File: src/rtl/tile_pkg.sv
// Shared types and helpers for the tile transposer.
//   N_DEF / W_DEF : default tile dimension and element width
//   elem_t        : one element
//   vec_t         : one row or one column (N elements)
//   tile_t        : one full N x N tile
//   clog2_min1    : counter width helper that never returns zero
package tile_pkg;

  localparam int N_DEF = 10;
  localparam int W_DEF = 10;

  typedef logic [W_DEF-1:0] elem_t;
  typedef elem_t [N_DEF-1:0] vec_t;
  typedef vec_t  [N_DEF-1:0] tile_t;

  // Width of a counter that must hold 0..n-1; a one-bit minimum keeps
  // degenerate sizes from producing zero-width vectors.
  function automatic int clog2_min1(input int n);
    int c;
    c = $clog2(n);
    return (c < 1) ? 1 : c;
  endfunction

endpackage

File: src/rtl/tile_bank_ctrl.sv
// Bank pointer and beat counter for one side of the transposer.
//   i_clk, i_rst_n : clock, asynchronous active-low reset
//   i_adv          : a beat was accepted on this side this cycle
//   o_bank         : bank currently being filled (write) or drained (read)
//   o_cnt          : beat index within the current tile, 0..N-1
//   o_last         : o_cnt is on the final beat of the tile
// On an accepted final beat the counter wraps to zero and the bank flips.
module tile_bank_ctrl
  import tile_pkg::*;
#(
  parameter int N  = N_DEF,
  parameter int CW = clog2_min1(N)
) (
  input  logic          i_clk,
  input  logic          i_rst_n,
  input  logic          i_adv,
  output logic          o_bank,
  output logic [CW-1:0] o_cnt,
  output logic          o_last
);

  assign o_last = (o_cnt == CW'(N - 1));

  // NOTE: clocked state uses non-blocking assignments so every register
  // samples pre-edge values, independent of block ordering.
  always_ff @(posedge i_clk or negedge i_rst_n) begin
    if (!i_rst_n) begin
      o_bank <= 1'b0;
      o_cnt  <= '0;
    end else if (i_adv) begin
      if (o_last) begin
        o_cnt  <= '0;
        o_bank <= ~o_bank;
      end else begin
        o_cnt <= o_cnt + CW'(1);
      end
    end
  end

endmodule

File: src/rtl/tile_transposer.sv
// Ping-pong N x N tile transposer.
//   i_clk, i_rst_n  : clock, asynchronous active-low reset
//   i_valid/o_ready : row handshake; i_row[j] is column j of the row
//   i_last          : producer end-of-tile marker, only cross-checked
//   o_valid/i_ready : column handshake; o_col[i] is row i of the column
//   o_last          : final column of a tile
//   o_err           : sticky, i_last disagreed with the row count
// Two banks: one fills row by row while the other drains column by column.
module tile_transposer
  import tile_pkg::*;
#(
  parameter int N = N_DEF,
  parameter int W = W_DEF
) (
  input  logic                  i_clk,
  input  logic                  i_rst_n,
  input  logic                  i_valid,
  output logic                  o_ready,
  input  logic [N-1:0][W-1:0]   i_row,
  input  logic                  i_last,
  output logic                  o_valid,
  input  logic                  i_ready,
  output logic [N-1:0][W-1:0]   o_col,
  output logic                  o_last,
  output logic                  o_err
);

  localparam int CW = clog2_min1(N);

  logic [N-1:0][N-1:0][W-1:0] mem [2];
  logic [1:0]                 bank_full;

  logic          wr_bank, rd_bank;
  logic [CW-1:0] wr_row, rd_col;
  logic          wr_last, rd_last;
  logic          wr_fire, rd_fire;

  // A bank is writable only while empty and readable only while full, so
  // the two sides can never touch the same bank in one cycle.
  assign o_ready = !bank_full[wr_bank];
  assign wr_fire = i_valid && o_ready;
  assign o_valid = bank_full[rd_bank];
  assign rd_fire = o_valid && i_ready;
  assign o_last  = o_valid && rd_last;

  tile_bank_ctrl #(.N(N), .CW(CW)) u_wr_ctrl (
    .i_clk   (i_clk),
    .i_rst_n (i_rst_n),
    .i_adv   (wr_fire),
    .o_bank  (wr_bank),
    .o_cnt   (wr_row),
    .o_last  (wr_last)
  );

  tile_bank_ctrl #(.N(N), .CW(CW)) u_rd_ctrl (
    .i_clk   (i_clk),
    .i_rst_n (i_rst_n),
    .i_adv   (rd_fire),
    .o_bank  (rd_bank),
    .o_cnt   (rd_col),
    .o_last  (rd_last)
  );

  // NOTE: tile storage is deliberately left out of reset; bank_full gates
  // every read, so stale contents are never presented as valid.
  always_ff @(posedge i_clk) begin
    if (wr_fire) begin
      mem[wr_bank][wr_row] <= i_row;
    end
  end

  // Column select: element i of the output is row i at the current column.
  // NOTE: the output gets a full default before the loop so no path through
  // this block can leave it unassigned and infer a latch.
  always_comb begin
    o_col = '0;
    for (int i = 0; i < N; i++) begin
      o_col[i] = mem[rd_bank][i][rd_col];
    end
  end

  // Fill-complete and drain-complete may land together; they always
  // address different banks, so both updates take effect.
  always_ff @(posedge i_clk or negedge i_rst_n) begin
    if (!i_rst_n) begin
      bank_full <= '0;
    end else begin
      if (wr_fire && wr_last) begin
        bank_full[wr_bank] <= 1'b1;
      end
      if (rd_fire && rd_last) begin
        bank_full[rd_bank] <= 1'b0;
      end
    end
  end

  // The producer's marker is only audited; control relies on wr_row alone.
  always_ff @(posedge i_clk or negedge i_rst_n) begin
    if (!i_rst_n) begin
      o_err <= 1'b0;
    end else if (wr_fire && (i_last != wr_last)) begin
      o_err <= 1'b1;
    end
  end

endmodule

File: config.mk
export PLATFORM = asap7
export DESIGN_NAME = tile_transposer
export DESIGN_NICKNAME = d
export VERILOG_FILES = /design/src/rtl/tile_pkg.sv /design/src/rtl/tile_bank_ctrl.sv /design/src/rtl/tile_transposer.sv
export SDC_FILE = /design/constraint.sdc
export NUM_CORES = 2
export LEC_CHECK = 0
export BUFFER_PORTS_ARGS = -buffer_cell BUFx3_ASAP7_75t_R
export CORE_MARGIN = 1
export CORE_UTILIZATION = 58
export CORNER = BC
export DETAILED_ROUTE_END_ITERATION = 10
export MAX_ROUTING_LAYER = M5
export PLACE_DENSITY_LB_ADDON = 0.15
export SETUP_SLACK_MARGIN = 20.0
export SLEW_MARGIN = 0
export SYNTH_ARGS = -nofsm -noshare
export SYNTH_HDL_FRONTEND = slang
export SYNTH_SLANG_ARGS = --single-unit
File: constraint.sdc
# times in ps, capacitances in fF
create_clock -name i_clk -period 350 [get_ports i_clk]
set_input_delay 70 -clock i_clk [delete_from_list [all_inputs] [get_ports i_clk]]
set_output_delay 70 -clock i_clk [all_outputs]
set_load 0.5 [all_outputs]
## Yosys cells after proc, flatten, opt, wreduce, memory -nomap -nowiden

Memories as Yosys holds them, arrays and structs flattened.
Index checks and enable logic that the tools add are counted.
Widths: inputs -> output; s select.

| word-level totals | value |
|---|---|
| memory bits (writable) | 2000 |
| output and inout bits | 104 |
| input bits | 105 |
| memories | 1 |
| register bits after elaboration | 13 |
| logic and storage cells | 72 |

Memory list:

| memory | depth | width | rd ports | clocked after memory_dff | wr ports | line | RTL |
|---|---|---|---|---|---|---|---|
| mem | 2 | 1000 | 1 | 0 | 1 | tile_transposer.sv:30 | `logic [N-1:0][N-1:0][W-1:0] mem [2];` |

| cells by class | value |
|---|---|
| $add $sub $neg | 2 |
| $lt $le $gt $ge | 7 |
| bitwise logic cells | 5 |
| equal/unequal tests | 3 |
| mux-type cells | 36 |
| reduce and logical (&&, ||, !) cells | 12 |

Operators by type and width:

| operator | number |
|---|---|
| $mux 1000 | 1 |
| $bmux 10 s4 | 10 |
| $demux 100 s4 | 1 |
| $mux 10 | 10 |
| $mux 100 | 1 |
| $lt 4x5->1 const B | 2 |
| $logic_and 1x1->1 | 9 |
| $add 4x1->4 const B | 2 |
| $eq 4x4->1 const B | 2 |
| $mux 4 | 2 |
| $mux 1 | 7 |
| $ge 4x1->1 const B | 1 |
| $lt 1x2->1 const B | 2 |
| $mux 2 | 2 |
| $reduce_and 2->1 | 2 |
| $and 2x2->2 | 1 |
| $demux 1 s1 | 2 |
| $ge 1x1->1 const B | 2 |
| $not 1->1 | 2 |
| $not 2->2 | 1 |
| $or 2x2->2 | 1 |
| $logic_not 1->1 | 1 |
| $ne 1x1->1 | 1 |

## Logic depth before layout (Yosys ltp)

| logic depth | value |
|---|---|
| depth after elaboration | 8 |
| depth in mapped cells | 9 |
| depth with buffers taken out | 5 |

## Hierarchy

A second synthesis with hierarchy kept.

| unflattened totals | value |
|---|---|
| cell total of the unflattened synthesis | 10335 |
| area, all modules | 1328.165 sq um |

Modules (own cells, without submodules):

| module | times used | cells an instance | sequential area each (sq um) | area an instance (sq um) |
|---|---|---|---|---|
| tile_transposer | 1 | 10279 | 584.337 | 1319.971 |
| tile_bank_ctrl | 2 | 28 | 1.895 | 4.097 |

## Worst setup path after synthesis

No wires, ideal clock.

| path | value |
|---|---|
| path type | flip-flop to output port |
| from | register u_rd_ctrl.o_bank |
| to | output port o_col[44] in the netlist's numbering |
| required time | 280.0 ps |
| buffers on the path | 4 |
| cell stages (with the launch flop) | 8 |
| setup slack | 78.9 ps |
| arrival time | 201.1 ps |
| cell sequence | DFFASRHQNx1 -> BUFx6f -> BUFx3 -> BUFx3 -> BUFx2 -> OA211x2 -> OR5x1 -> AO31x2 |

RTL lines:

| element | line | RTL |
|---|---|---|
| from (decl) | tile_bank_ctrl.sv:17 | `output logic o_bank,` |
| from (signal assigned) | tile_bank_ctrl.sv:33 | `o_bank <= ~o_bank;` |
| to (decl) | tile_transposer.sv:23 | `output logic [N-1:0][W-1:0] o_col,` |

==> run summary <==
Worst slack, placed: -9.397 ps
Grt M2 use: 0.4165
CP Cell Sequence: BUFx6f -> BUFx6f -> BUFx6f -> OA211x2 -> OA21x2 -> OR5x1 -> OA211x2 -> BUFx3
Cell variety after synth: 36
Worst-Skew Late Latency: 88 ps
Compound-Gate Fraction of Synth Area: 0.2440
Power per Cell Area: 27,270 nW/um2
Via count: 94,500
Max Buffers Root-to-Sink: 3
Final ANT Viol Nets: 0
Row cnt: 176
Part of the Yosys area used for sequential elements: 0.4429
RD Place Congestion: 0.6738
Sink Count: 2,013
Final nets: 10,480
Count of final setup violators: 102
Commonest cells after routing, fill and taps aside: AO21x1, DFFHQNx1, NOR2x1
Leading cell type in the layout, fill and taps excluded: AO21x1
Non-filler cells, final: 10,900
CP arrival: 385 ps
Internal: 0.02599 W
Area grow syn2layout: 7.121%
HPWL reported at the end of detailed placement: 23.92 mm
FMAX: 2196 MHz
Die width: 49.85 um
Syn Inst Count: 10,490
GR peak layer: M2
Outcome: complete, but fails checks
Switching share of power: 0.3299
Syn avg cell area: 0.1266 um2
Leading area contributor after synthesis: DFFHQNx1
Number of DRC markers in iteration 0: 2,723
Crit end category: primary output
First-pass GRT wire length: 51.43 mm
Maximum vdd ir drop: 11,960 uV
Largest family of logic cells by synthesized area: compound AO/OA/AOI/OAI gates
Area share of the largest cell type after synthesis: 0.4392
Psw: 0.01280 W
Fin Clk Skew: 11.31 ps
Final setup margin: -105.5 ps
Cts bufs inserted: 102
Synth area leaders: DFFHQNx1, AO21x1, NOR2x1
Comb pwr share: 0.436
Largest net degree at the start of global routing: 98
Reg power frac: 0.360
Share of cells above drive strength 1: 0.2163
Leakage: 944.5 nW
Routed wire length: 36.89 mm
CTS H-tree lvls: 3
Util after Layout: 0.6263
Yosys warning count: 1
Synth Flop Type: DFFHQNx1
Final hold violations: 0
Vias per inst: 8.669
CORE AREA: 2271 um2
Placed insts: 10,520
FF+latch count, synth: 2,013
Async S/R FF share, synth: 0.006458
Gr ovfl total: 0
Reg clk slew, reported paths: 14 ps
Slew @ Worst Pin: 215.3 ps
Clock power share: 0.204
Synthesized area: 1328 um2
ANT cells: 0
Adder-Cell Fraction of Synth Area: 0
1st-pass router iterations: 5
Period utilization: 1.301
Max Fanout on Critical Path: 27
Min-delay worst type: in2reg
XOR/XNOR share of the synthesized area: 0.0008455
Failing checks: negative setup slack
Die ar.: 2485 um2
I/O Buffers: 208
Area share of and/or/nand/nor cells after synthesis: 0.2242
Final Critical Period: 455.5 ps
Final Max Tran Viols: 0
Vias in the first global route: 78,900
Die height: 49.85 um
Top cell by count, worst path: BUFx6f
WP data required: 280 ps
GR Layer Usage M3: 0.3445
Setup CP Type: reg2out
TritonCTS clock tree: done
CP max-delay cell: DFFASRHQNx1
Root buf cell: BUFx16f
GRT M4 Usage: 0.04476
I/O pins: 209
Max-cap violations: 0
Worst setup SP type: flip-flop
Initial Util: 0.5847
RSZ-0062 raised after global routing: true
GRT Overall Usage: 0.2211
Crit-path max cell delay: 49 ps
Max-slew headroom: 0.3273
Drt wl/cell: 3.384 um
# DRC: 0
-- final timing paths --
path                            slack (ps)            endpoint        startpoint  cells after the start
max in group asynchronous              306  u_rd_ctrl.o_cnt[1]           i_rst_n                      4
min in group asynchronous               18               o_err           i_rst_n                      4
worst max-delay path                  -105           o_col[23]  u_rd_ctrl.o_bank                      8
worst min register to register          45         mem[1][998]       mem[1][998]                      2
worst min-delay path                    12         mem[1][231]         i_row[31]                      2
worst max register to register          61  u_rd_ctrl.o_cnt[1]  u_rd_ctrl.o_bank                     10
-- kinds of logic (layout without fill, tap and decap cells) --
logic type / count (synthesis) / count (layout)
simple gates: 3353 / 3354
compound gates: 3246 / 3246
flops: 2013 / 2013
buf+inv: 1865 / 1827
xor+xnor: 7 / 7
other cells: 1 / 13
-- metal layers --
metal | vias up | wire length, um | share of wire
M7 | - | 0 | 0
M6 | 0 | 0 | 0
M5 | 0 | 693 | 0.019
M4 | 470 | 5375 | 0.15
M3 | 6919 | 17580 | 0.48
M2 | 52660 | 13250 | 0.36
M1 | 34450 | - | -
-- metrics by stage --
step | total power [W] | TNS [ps] | instance area, um2 | hold WS (ps)
final | 0.03878 | -8828 | 1422 | 12.24
after global routing | 0.03952 | -9762 | 1422 | 6.842
after CTS | 0.03806 | -9295 | 1410 | 0.03438
after detailed placement | 0.02959 | -30.48 | 1330 | 37.26
after global placement | 0.02951 | -52.27 | 1330 | 37.08
after floorplan | 0.02613 | 0 | 1328 | 35.88
-- timing repair --
| action | CTS | global route |
|---|---|---|
| pin swaps | 116 | 125 |
| gates resized for setup | 204 | 92 |
| setup buffers | 46 | 53 |
| hold endpoints to repair | 235 | 0 |
| setup endpoints to repair | 102 | 102 |
| hold buffers | 48 | 0 |
| gates cloned | 24 | 19 |
-- worst max-delay path: cells and delay by family, from the launching register on --
kind,cells,cell delay [ps]
AOI/OAI and AO/OA,3,99
buffers and inverters,4,73
DFF,1,49
and+or+nand+nor,1,38
-- flip-flops by register name (all words and copies together), names as in the netlist --
name and count:
u_rd_ctrl.o_bank 1, u_rd_ctrl.o_cnt 4, u_wr_ctrl.o_bank 1, bank_full 2, o_err 1, mem 2000
u_wr_ctrl.o_cnt 4
-- power by group through the flow --
| stage | clock [W] | sequential, W | combinational (W) |
|---|---|---|---|
| floorplan | 0 | 0.0141 | 0.0120 |
| global placement | 0 | 0.0143 | 0.0153 |
| detailed placement | 0 | 0.0143 | 0.0153 |
| CTS | 0.00789 | 0.0140 | 0.0162 |
| global route | 0.00812 | 0.0140 | 0.0174 |
| finish | 0.00790 | 0.0140 | 0.0169 |
-- synth_stat cells, types with 32 or more instances --
cell      number
BUFx3        115
BUFx2        893
AO31x2        32
OAI21x1       64
OA211x2      851
NAND2x1     1053
AND3x1       115
OR5x1        108
OR4x1         61
OR2x2         61
AO33x2        62
OA21x2       142
NOR2x1      1916
DFFHQNx1    2000
INVx1        819
AO21x1      2047
-- area by class of cell --
class                      instances  area, um2
tie                               13     0.5686
clock inverter                    29      4.461
tap                              441      12.86
sequential                      2013      588.1
timing repair buffer             817      100.4
multi-input combinational       6607      625.7
clock buffer                     158      54.12
fill                           11350      848.6
inverter                         823      36.17
Power figures use the tool's default switching activity.
